==> src/rtl/uart_rx_ctrl.sv <==
`default_nettype none
// ============================================================================
//  Module   : uart_rx_ctrl
//  Purpose  : UART receive framing controller. Synchronises the raw serial
//             line, qualifies the start bit at mid-bit, samples each data bit
//             at mid-bit on the oversampling tick, and checks the optional
//             parity bit and the stop bit. It drives the shift/load strobes
//             of the downstream receive shift register.
//  Revision : 1.0 - initial release
// ----------------------------------------------------------------------------
//  Parameters
//    WIDTH      : data bits per frame
//    OVERSAMPLE : baud_tick pulses per bit period (even, >= 4)
//    PARITY_EN  : 1 = frame carries one parity bit after the data bits
//    PARITY_ODD : 0 = even parity, 1 = odd parity
//  Ports
//    clk        : system clock, rising edge
//    rst_n      : asynchronous active-low reset
//    rx         : raw serial line (asynchronous, idles high)
//    baud_tick  : single-cycle pulse at OVERSAMPLE x baud rate
//    sh_en      : one-cycle enable strobe to the shift register
//    ld_sh      : with sh_en, 1 = load/transfer word, 0 = shift in rx_bit
//    rx_bit     : sampled data bit presented to the shift register
//    parity_err : parity mismatch on the last frame
//    frame_err  : stop bit sampled low on the last frame
//    rx_done    : one-cycle pulse when a frame ends with a good stop bit
//    busy       : high whenever the controller is not idle
// ============================================================================
module uart_rx_ctrl #(
    parameter int unsigned WIDTH      = 8,
    parameter int unsigned OVERSAMPLE = 16,
    parameter bit          PARITY_EN  = 1'b1,
    parameter bit          PARITY_ODD = 1'b0
) (
    input  logic clk,
    input  logic rst_n,
    input  logic rx,
    input  logic baud_tick,
    output logic sh_en,
    output logic ld_sh,
    output logic rx_bit,
    output logic parity_err,
    output logic frame_err,
    output logic rx_done,
    output logic busy
);

    localparam int unsigned c_TICK_W = $clog2(OVERSAMPLE);
    localparam int unsigned c_IDX_W  = (WIDTH > 1) ? $clog2(WIDTH) : 1;

    // Tick index at which the start bit is re-checked (middle of the bit)
    localparam logic [c_TICK_W-1:0] c_TICK_HALF = c_TICK_W'(OVERSAMPLE / 2 - 1);
    // Tick index at which data/parity/stop bits are sampled (one full bit
    // after the previous sample point, so still mid-bit)
    localparam logic [c_TICK_W-1:0] c_TICK_LAST = c_TICK_W'(OVERSAMPLE - 1);
    localparam logic [c_IDX_W-1:0]  c_IDX_LAST  = c_IDX_W'(WIDTH - 1);
    localparam logic                c_ODD       = PARITY_ODD;

    typedef enum logic [2:0] {
        ST_IDLE      = 3'd0,
        ST_START     = 3'd1,
        ST_DATA      = 3'd2,
        ST_PARITY    = 3'd3,
        ST_STOP      = 3'd4,
        ST_WAIT_IDLE = 3'd5
    } state_t;

    // ------------------------------------------------------------------
    // Input synchroniser (idles high so reset looks like an idle line)
    // ------------------------------------------------------------------
    logic r_rx_meta;
    logic r_rx_s;

    always_ff @(posedge clk or negedge rst_n) begin
        if (!rst_n) begin
            r_rx_meta <= 1'b1;
            r_rx_s    <= 1'b1;
        end else begin
            r_rx_meta <= rx;
            r_rx_s    <= r_rx_meta;
        end
    end

    // ------------------------------------------------------------------
    // State and datapath registers
    // ------------------------------------------------------------------
    state_t              r_state;
    state_t              w_state_nxt;
    logic [c_TICK_W-1:0] r_tick_cnt;
    logic [c_TICK_W-1:0] w_tick_nxt;
    logic [c_IDX_W-1:0]  r_bit_idx;
    logic [c_IDX_W-1:0]  w_idx_nxt;
    logic                r_par_acc;
    logic                w_par_nxt;

    logic r_sh_en;
    logic w_sh_en_nxt;
    logic r_ld_sh;
    logic w_ld_sh_nxt;
    logic r_rx_bit;
    logic w_rx_bit_nxt;
    logic r_parity_err;
    logic w_parity_err_nxt;
    logic r_frame_err;
    logic w_frame_err_nxt;
    logic r_rx_done;
    logic w_rx_done_nxt;
    logic r_busy;

    // Sample strobes: the qualifying tick of the current bit period
    logic w_half_tick;
    logic w_full_tick;

    assign w_half_tick = baud_tick && (r_tick_cnt == c_TICK_HALF);
    assign w_full_tick = baud_tick && (r_tick_cnt == c_TICK_LAST);

    always_ff @(posedge clk or negedge rst_n) begin
        if (!rst_n) begin
            r_state      <= ST_IDLE;
            r_tick_cnt   <= '0;
            r_bit_idx    <= '0;
            r_par_acc    <= 1'b0;
            r_sh_en      <= 1'b0;
            r_ld_sh      <= 1'b0;
            r_rx_bit     <= 1'b0;
            r_parity_err <= 1'b0;
            r_frame_err  <= 1'b0;
            r_rx_done    <= 1'b0;
            r_busy       <= 1'b0;
        end else begin
            r_state      <= w_state_nxt;
            r_tick_cnt   <= w_tick_nxt;
            r_bit_idx    <= w_idx_nxt;
            r_par_acc    <= w_par_nxt;
            r_sh_en      <= w_sh_en_nxt;
            r_ld_sh      <= w_ld_sh_nxt;
            r_rx_bit     <= w_rx_bit_nxt;
            r_parity_err <= w_parity_err_nxt;
            r_frame_err  <= w_frame_err_nxt;
            r_rx_done    <= w_rx_done_nxt;
            // Registered from the next state so busy tracks r_state exactly
            r_busy       <= (w_state_nxt != ST_IDLE);
        end
    end

    // ------------------------------------------------------------------
    // Next-state and next-output logic. All outputs are registered, so a
    // strobe decided on the qualifying baud_tick appears one clk later.
    // ------------------------------------------------------------------
    always_comb begin
        w_state_nxt      = r_state;
        w_tick_nxt       = r_tick_cnt;
        w_idx_nxt        = r_bit_idx;
        w_par_nxt        = r_par_acc;
        w_sh_en_nxt      = 1'b0;
        w_ld_sh_nxt      = 1'b0;
        w_rx_done_nxt    = 1'b0;
        w_rx_bit_nxt     = r_rx_bit;
        w_parity_err_nxt = r_parity_err;
        w_frame_err_nxt  = r_frame_err;

        case (r_state)
            ST_IDLE: begin
                if (!r_rx_s) begin
                    w_state_nxt = ST_START;
                    w_tick_nxt  = '0;
                end
            end

            ST_START: begin
                if (w_half_tick) begin
                    w_tick_nxt = '0;
                    if (r_rx_s) begin
                        // Line back high by mid-bit: treat as a glitch
                        w_state_nxt = ST_IDLE;
                    end else begin
                        // Accepted start bit: error flags of the previous
                        // frame are released here and no earlier
                        w_state_nxt      = ST_DATA;
                        w_idx_nxt        = '0;
                        w_par_nxt        = 1'b0;
                        w_parity_err_nxt = 1'b0;
                        w_frame_err_nxt  = 1'b0;
                    end
                end else if (baud_tick) begin
                    w_tick_nxt = r_tick_cnt + 1'b1;
                end
            end

            ST_DATA: begin
                if (w_full_tick) begin
                    w_tick_nxt   = '0;
                    w_rx_bit_nxt = r_rx_s;
                    w_sh_en_nxt  = 1'b1;
                    w_par_nxt    = r_par_acc ^ r_rx_s;
                    if (r_bit_idx == c_IDX_LAST) begin
                        w_state_nxt = PARITY_EN ? ST_PARITY : ST_STOP;
                    end else begin
                        w_idx_nxt = r_bit_idx + 1'b1;
                    end
                end else if (baud_tick) begin
                    w_tick_nxt = r_tick_cnt + 1'b1;
                end
            end

            ST_PARITY: begin
                if (w_full_tick) begin
                    w_tick_nxt       = '0;
                    w_parity_err_nxt = PARITY_EN & (r_par_acc ^ r_rx_s ^ c_ODD);
                    w_state_nxt      = ST_STOP;
                end else if (baud_tick) begin
                    w_tick_nxt = r_tick_cnt + 1'b1;
                end
            end

            ST_STOP: begin
                if (w_full_tick) begin
                    w_tick_nxt = '0;
                    if (r_rx_s) begin
                        w_sh_en_nxt   = 1'b1;
                        w_ld_sh_nxt   = 1'b1;
                        w_rx_done_nxt = 1'b1;
                        w_state_nxt   = ST_IDLE;
                    end else begin
                        // Low stop bit (possibly a break): wait for the line
                        // to recover so a held-low line cannot retrigger
                        w_frame_err_nxt = 1'b1;
                        w_state_nxt     = ST_WAIT_IDLE;
                    end
                end else if (baud_tick) begin
                    w_tick_nxt = r_tick_cnt + 1'b1;
                end
            end

            ST_WAIT_IDLE: begin
                if (r_rx_s) begin
                    w_state_nxt = ST_IDLE;
                end
            end

            default: begin
                w_state_nxt = ST_IDLE;
                w_tick_nxt  = '0;
            end
        endcase
    end

    assign sh_en      = r_sh_en;
    assign ld_sh      = r_ld_sh;
    assign rx_bit     = r_rx_bit;
    assign parity_err = r_parity_err;
    assign frame_err  = r_frame_err;
    assign rx_done    = r_rx_done;
    assign busy       = r_busy;

endmodule
`default_nettype wire

==> config.mk <==
export PLATFORM = asap7
export DESIGN_NAME = uart_rx_ctrl
export DESIGN_NICKNAME = d
export VERILOG_FILES = /design/src/rtl/uart_rx_ctrl.sv
export SDC_FILE = /design/constraint.sdc
export NUM_CORES = 1
export LEC_CHECK = 0
export ABC_AREA = 1
export BUFFER_PORTS_ARGS = -buffer_cell BUFx2_ASAP7_75t_R
export CAP_MARGIN = 20
export CORE_ASPECT_RATIO = 0.75
export CORE_MARGIN = 1.2
export CORE_UTILIZATION = 40
export CORNER = BC
export CTS_CLUSTER_DIAMETER = 10
export DETAILED_ROUTE_END_ITERATION = 10
export SLEW_MARGIN = 20
export SYNTH_ARGS = -nofsm -noshare
export SYNTH_HDL_FRONTEND = slang
export SYNTH_SLANG_ARGS = --single-unit
==> constraint.sdc <==
# times in ps, capacitances in fF
create_clock -name clk -period 185 [get_ports clk]
set_input_delay 9.25 -clock clk [delete_from_list [all_inputs] [get_ports clk]]
set_output_delay 9.25 -clock clk [all_outputs]
set_load 10 [all_outputs]
==> metrics, run 1 <==
most used cells in the layout excluding fill and tap cells=BUFx2_ASAP7_75t_R (21), DFFASRHQNx1_ASAP7_75t_R (19), TIEHIx1_ASAP7_75t_R (19); cell leakage power=between 0.01 and 0.015 uW; unrepaired setup endpoints after global routing=no; overall routed net length=302 um; final hold violation count=0; delay of the slowest cell on the worst path=roughly 67 ps; ratio of total power to cell area=approximately 27000 nW/um^2; startpoint of the lowest-slack register-to-register path=r_tick_cnt[0]; share of flip-flops with an asynchronous set or reset after synthesis=1.00; buffers added on ports=10; Final GP Congestion=around 0.51; Critical R2R Capture=r_bit_idx[1]; number of non-filler instances in the completed layout=216; timing-limited maximum frequency=5.69 GHz; floorplan core area=45.3 sq um; worst setup path end=r_bit_idx[1]; drt first-iter violations=10; global-route wire length before repair=approximately 520 um; Residual DRC=0; # H-tree levels=1; final slew viol count=0; post-route antenna net violation count=0; master of the slowest instance on the critical path=DFFASRHQNx1_ASAP7_75t_R; Final HPWL DP=approximately 250 um; share of post-route cells with drive strength above 1=0.374; class of the most critical hold timing path=input port to async pin; data required time at the worst endpoint=between 200 and 250 ps; ratio of routed vias to standard cells=around 5.3; critical path's most frequent cell=NAND2x1_ASAP7_75t_R; CP Max Fanout=6; worst path cell trace=INVx4 -> NAND3x2 -> NOR2x2 -> NAND2x2 -> AOI21x1 -> NAND2x1 -> NAND2x1; maximum number of pins on one net before global-route repair=18; cell count of the worst reg-to-reg path=7; netlist area before placement=slightly below 20 sq um; Peak supply drop=0.00727 V; clock transition at the registers of the reported paths=~24 ps; headroom to the max-slew limit=0.823; total clock buffers created by CTS=3; first-pass iteration count of the detailed router=2; part of the Yosys area used for sequential elements=0.371; commonest non-fill, non-tap cell in the layout=BUFx2_ASAP7_75t_R; portion of the clock cycle consumed by the worst path in the final layout=0.949; kind of capture point of the worst setup path=flip-flop; FILL cells=between 200 and 300; crit path DAT=just under 200 ps; setup slack on the worst flop-to-flop path=a little over 9 ps; routed len/inst=1.40 um; synthesized area per cell=between 0.1 and 0.15 sq um; total overflow reported by the global router=0; Layout Skew=2.54 ps; minimum clock period=176 ps; overall global routing resource usage=0.0475; gate family responsible for the most delay along the worst path=flip-flops; root cell of the clock tree=BUFx2_ASAP7_75t_R; Die Y-Extent=8.44 um; number of clock sinks seen by CTS=19; most frequently used flop master after synthesis=DFFASRHQNx1_ASAP7_75t_R; outcome=finished clean; number of placed I/O pins=11; synthesized instance count=between 100 and 150; die width=10.4 um; logic depth of the worst path, buffers included=7; initial standard-cell utilization of the core=0.429; crit path from=r_tick_cnt[0]; antenna cell count=0; clock latency on the worst-skew pair=~34 ps; Worst Path Buf+Inv=1; buffer depth of the longest clock path=2; number of standard-cell rows in the floorplan=21; TritonCTS clock tree=done; # resized after CTS=0; vias in the first global route=1090; Synth Warn #=1; number of flip-flops and latches in the synthesized netlist=19; placed cells=roughly 200; Final Net Count=between 150 and 200; final number of setup-violating endpoints=0; routed vias=between 1000 and 1500; worst-margin pin slew=56.6 ps; category of the worst setup path launch point=flip-flop; full die area=about 88 sq um; Distinct cells, synth=26; max-cap viol count=0; Hold Slack=around 1 ps; startpoint-to-endpoint class of the critical path=flip-flop to flip-flop; signed area change from the synthesized netlist to the final layout=20.1%; total negative slack for setup checks=0 ps
## state kept, by name, summed over array words and instances, names as in the netlist
name	count
frame_err	1
busy	1
rx_done	1
sh_en	1
r_rx_s	1
rx_bit	1
r_bit_idx	3
parity_err	1
r_tick_cnt	4
r_par_acc	1
r_rx_meta	1
r_state	3
## logic make-up (layout without fill, tap and decap cells)
family	Yosys count	count (layout)	share of synthesized area
compound gates	22	22	0.132
xor+xnor	4	4	0.0330
buf+inv	26	51	0.0833
flops	19	19	0.371
other cells	1	19	0.00225
simple gates	59	59	0.379
## tightest hold or removal path, cell delays in order
cell and delay [ps]:
BUFx2_ASAP7_75t_R 10, BUFx2_ASAP7_75t_R 11, BUFx2_ASAP7_75t_R 11, BUFx2_ASAP7_75t_R 16
## power breakdown
group	total (uW)	internal [uW]	switching [uW]
Sequential	215	172	43.4
Combinational	340	128	212
Clock	77.0	29.0	48.0
## metal layers
metal	up-vias	wire length, um	GRT usage	part of all wire
M5	0	4	0.00791	0.013
M4	4	16	0.0186	0.053
M1	468	-	-	-
M3	34	130	0.0878	0.43
M6	0	0	0	0
M7	-	0	0	0
M2	638	150	0.118	0.50
## Yosys cell counts (4+ instances only)
cell | number | area (sq um)
INVx2_ASAP7_75t_R | 7 | 0.408
NAND2x1_ASAP7_75t_R | 16 | 1.40
NOR2x2_ASAP7_75t_R | 6 | 0.875
AOI21x1_ASAP7_75t_R | 6 | 0.700
NAND2x2_ASAP7_75t_R | 9 | 1.31
OAI21x1_ASAP7_75t_R | 7 | 0.816
NAND3x1_ASAP7_75t_R | 4 | 0.642
OAI22x1_ASAP7_75t_R | 4 | 0.583
NOR2x1_ASAP7_75t_R | 14 | 1.22
DFFASRHQNx1_ASAP7_75t_R | 19 | 7.20
INVx1_ASAP7_75t_R | 12 | 0.525
## worst min-delay path by stage
stage              start            end  slack (ps)  depth (start not counted)
2_1_floorplan      rst_n      r_rx_meta         -17                          0
3_3_place_gp          rx      r_rx_meta          10                          1
3_5_place_dp          rx      r_rx_meta          10                          1
4_1_cts            rst_n         r_rx_s         0.4                          4
5_1_grt        baud_tick  r_tick_cnt[0]         0.3                          3
6_report           rst_n      r_rx_meta           1                          4
## repair_timing
item,CTS,global route
hold buffers,7,0
endpoints found under the hold margin,20,0
endpoints found under the setup margin,0,3
setup buffers,0,2
## final cells by class
class,count,area (sq um),area share
Multi-Input combinational cell,85,10.6,0.453
Sequential cell,19,7.20,0.309
Timing Repair Buffer,25,2.06,0.0881
Tap cell,42,1.22,0.0525
Inverter,22,1.17,0.0500
Tie cell,19,0.831,0.0356
Clock buffer,4,0.292,0.0125
## metrics by stage
| step | instance area [sq um] | total power [uW] | worst slack [ps] | utilization |
|---|---|---|---|---|
| floorplan | 20.2 | 505 | 18.4 | - |
| global placement | 22.2 | 546 | 7.61 | 0.491 |
| detailed placement | 22.2 | 549 | 7.33 | 0.491 |
| CTS | 23.1 | 629 | 4.97 | 0.509 |
| global route | 23.3 | 659 | 1.56 | 0.515 |
| finish | 23.3 | 632 | 9.35 | 0.515 |
No activity file was read; power rests on OpenSTA's default activity.
==> run 2, diff against run 1 <==
--- a/config.mk
+++ b/config.mk
@@ -5,7 +5,6 @@
 export SDC_FILE = /design/constraint.sdc
 export NUM_CORES = 1
 export LEC_CHECK = 0
-export ABC_AREA = 1
 export BUFFER_PORTS_ARGS = -buffer_cell BUFx2_ASAP7_75t_R
 export CAP_MARGIN = 20
 export CORE_ASPECT_RATIO = 0.75
@@ -14,6 +13,7 @@
 export CORNER = BC
 export CTS_CLUSTER_DIAMETER = 10
 export DETAILED_ROUTE_END_ITERATION = 10
+export PLACE_DENSITY = 0.65
 export SLEW_MARGIN = 20
 export SYNTH_ARGS = -nofsm -noshare
 export SYNTH_HDL_FRONTEND = slang
==> run 2 against run 1 <==
Against the previous run:
- die area down 11%
- sequential share of layout area up 3.2 points
- synthesized area down 15%
- maximum frequency down 1.8%
- combinational power up 5%
- clock skew up 1.3 ps
- clock power up 39%
- count of clock-buffer cells in the layout unchanged
- critical path type unchanged
==> metrics, run 2 <==
most frequently used flop master after synthesis=DFFASRHQNx1_ASAP7_75t_R; floorplan core area=39.7 sq um (-12%); final number of setup-violating endpoints=0 (unchanged); number of flip-flops and latches in the synthesized netlist=19 (unchanged); most area-hungry cell type in the Yosys netlist=DFFASRHQNx1_ASAP7_75t_R; portion of the clock cycle consumed by the worst path in the final layout=0.967 (+0.0174); max-cap viol count=0 (unchanged); post-place instance area=19.8 sq um (-11%); most used cells in the layout excluding fill and tap cells=BUFx2_ASAP7_75t_R (21), INVx1_ASAP7_75t_R (20), DFFASRHQNx1_ASAP7_75t_R (19), TIEHIx1_ASAP7_75t_R (19), BUFx3_ASAP7_75t_R (14); share of flip-flops with an asynchronous set or reset after synthesis=1.00 (unchanged); top area cells in the synthesized netlist=DFFASRHQNx1_ASAP7_75t_R (44%), AO21x1_ASAP7_75t_R (6.3%), INVx1_ASAP7_75t_R (5.3%); final hold violation count=0 (unchanged); outcome=finished clean; Peak supply drop=0.00992 V (+36%); overall routed net length=308 um (+2.0%); clock transition at the registers of the reported paths=26 ps (+2 ps); Residual DRC=0 (unchanged); cell leakage power=0.0115 uW (-6.4%); Critical R2R Capture=busy; worst path cell trace=INVx2 -> AND5x2 -> AO32x1 -> OR4x2 -> OR4x1; master of the slowest instance on the critical path=DFFASRHQNx1_ASAP7_75t_R; delay of the slowest cell on the worst path=55 ps (-12 ps); fraction of the mapped netlist area in simple logic gates=0.238 (-0.141); minimum clock period=179 ps (+3.22 ps); Final GP Congestion=0.505 (-0.69%); maximum number of pins on one net before global-route repair=18 (unchanged); Final HPWL DP=241 um (-3.4%); Distinct cells, synth=29 (+12%); vias in the first global route=1114 (+2.2%); # H-tree levels=1 (unchanged); class of the most critical hold timing path=input port to async pin; most frequent cell after synthesis=INVx1_ASAP7_75t_R; overall global routing resource usage=0.0508 (+0.00328); total clock buffers created by CTS=3 (unchanged); root cell of the clock tree=BUFx2_ASAP7_75t_R; category of the worst setup path launch point=flip-flop; crit path DAT=212 ps (+15 ps); dominant combinational cell family by area after synthesis=simple AND/OR/NAND/NOR gates; startpoint of the lowest-slack register-to-register path=r_tick_cnt[0]; full die area=78.3 sq um (-11%); leading registers by flop count=r_tick_cnt: 4 flops, r_bit_idx: 3 flops, r_state: 3 flops; number of standard-cell rows in the floorplan=20 (-4.8%); total length of routed M3 wires=142 um (+9.2%); Worst Path Buf+Inv=1 (unchanged); buffer depth of the longest clock path=2 (unchanged); share of post-route cells with drive strength above 1=0.372 (-0.00147); total negative slack for setup checks=0 ps (unchanged); drt first-iter violations=21 (+11); kind of capture point of the worst setup path=flip-flop; total overflow reported by the global router=0 (unchanged); flip-flop count of the largest register, all copies and words added=4 (unchanged); XOR/XNOR Fraction of Synth Area=0.00970 (-0.0233); Adder-Cell Fraction of Synth Area=0 (unchanged); CP Max Fanout=5 (-1); synthesized instance count=125 (-4.6%); initial standard-cell utilization of the core=0.417 (-0.0120); post-synth top area share=0.436 (+0.0650); first-pass iteration count of the detailed router=2 (unchanged); die width=9.82 um (-6.0%); antenna cell count=0 (unchanged); gate family responsible for the most delay along the worst path=simple AND/OR/NAND/NOR gates; unrepaired setup endpoints after global routing=no; headroom to the max-slew limit=0.830 (+0.00651); timing-limited maximum frequency=5.59 GHz (-1.8%); setup slack on the worst flop-to-flop path=6 ps (-3 ps); Final Net Count=177 (-1.1%); worst-margin pin slew=54.5 ps (-2.08 ps); top cell types by occurrence after synthesis=INVx1_ASAP7_75t_R (20), DFFASRHQNx1_ASAP7_75t_R (19), AO21x1_ASAP7_75t_R (12); ratio of routed vias to standard cells=6.14 (+16%); register with the most flip-flops=r_tick_cnt; TritonCTS clock tree=done; ratio of total power to cell area=32800 nW/um^2 (+21%); number of placed I/O pins=11 (unchanged); clock latency on the worst-skew pair=35 ps (about the same); Final Instance Area=21.1 sq um (-9.4%); Synth Warn #=1 (unchanged); signed area change from the synthesized netlist to the final layout=27.9%; startpoint-to-endpoint class of the critical path=flip-flop to flip-flop; part of the Yosys area used for sequential elements=0.436 (+0.0650); buffers added on ports=10 (unchanged); commonest non-fill, non-tap cell in the layout=BUFx2_ASAP7_75t_R; synthesized-area fraction occupied by ao, oa, aoi and oai cells=0.221 (+0.0893); Die Y-Extent=7.97 um (-5.6%); cell count of the worst reg-to-reg path=5 (-2); routed vias=1301 (+14%); Layout Skew=3.87 ps (+1.33 ps); global-route wire length before repair=503 um (-4.0%); synthesized area per cell=0.132 sq um (-11%); routed len/inst=1.45 um (+3.9%); PnR Total Power=694 uW (+9.8%); amount of wire on M4 after detailed routing=22 um (+38%); M2 wire length=135 um (-10%); final slew viol count=0 (unchanged); data required time at the worst endpoint=219 ps (+12 ps); number of clock sinks seen by CTS=19 (unchanged); netlist area before placement=16.5 sq um (-15%); post-route antenna net violation count=0 (unchanged)
[run 2: cell count changes in the layout (fill, tap and decap cells not counted), moves of 8 or more]
cell	change
AO21x1_ASAP7_75t_R	+9
BUFx3_ASAP7_75t_R	+8
INVx1_ASAP7_75t_R	+8
NAND2x1_ASAP7_75t_R	-10
NAND2x2_ASAP7_75t_R	-9
NOR2x1_ASAP7_75t_R	-9
[run 2: metal layers]
layer	GRT usage	part of all wire	vias up
M6	0	0	0
M7	0	0	-
M3	0.0980	0.46	66
M4	0.0153	0.071	6
M2	0.122	0.44	722
M1	-	-	507
M5	0.0115	0.023	0
[run 2: kinds of logic (layout without fill, tap and decap cells)]
kind of cell           Yosys count  count (layout)
AND/OR/NAND/NOR                 42              42
other                            1              19
AO/OA/AOI/OAI                   33              33
buffers and inverters           29              58
flip-flops                      19              19
XOR/XNOR                         1               1
[run 2: area by class of cell]
type                    count  area (sq um)
fillers                   221          18.5
inverters                  22          1.01
tie cells                  19         0.831
multi-input cells          76          7.95
repair buffers             32          2.54
clock buffers               4         0.452
flip-flops and latches     19          7.20
well taps                  40          1.17
[run 2: report_power, final]
part | internal (uW) | leakage (uW) | switching, uW
logic | 172 | 0.00899 | 185
registers | 190 | 0.00216 | 40.8
clock network | 58.4 | 0.000359 | 48.3
total | 420 | 0.0115 | 274
[run 2: how the worst max path moves through the flow]
stage | end | slack, ps | depth (start not counted) | start
finish | busy | 6 | 5 | r_tick_cnt[0]
global route | busy | 1 | 5 | r_tick_cnt[0]
CTS | busy | 4 | 4 | r_tick_cnt[0]
detailed placement | busy | 7 | 4 | r_tick_cnt[0]
global placement | busy | 7 | 4 | r_tick_cnt[0]
floorplan | r_par_acc | 6 | 6 | r_tick_cnt[0]
[run 2: per-stage QoR]
step | std cells | hold WS (ps) | util | worst slack (ps)
after detailed placement | 199 | 10.6 | 0.500 | 6.55
after global routing | 212 | 0.105 | 0.533 | 1.02
after global placement | 199 | 10.5 | 0.500 | 7.23
after CTS | 211 | 0.227 | 0.526 | 3.53
after floorplan | 143 | -16.5 | - | 6.15
final | 212 | 0.462 | 0.533 | 6.13
[run 2: repair_timing]
item                                    CTS  global route
resized for setup                         0             2
hold endpoints to repair                 21             0
hold buffers                              8             0
setup buffers                             0             1
endpoints found under the setup margin    0             2
[run 2: worst reg2reg max path: cells and delay by family, from the launching register on]
| kind | cells | stage delay (ps) |
|---|---|---|
| buffers and inverters | 1 | 12 |
| AO/OA/AOI/OAI | 1 | 25 |
| AND/OR/NAND/NOR | 3 | 85 |
| flip-flops | 1 | 55 |
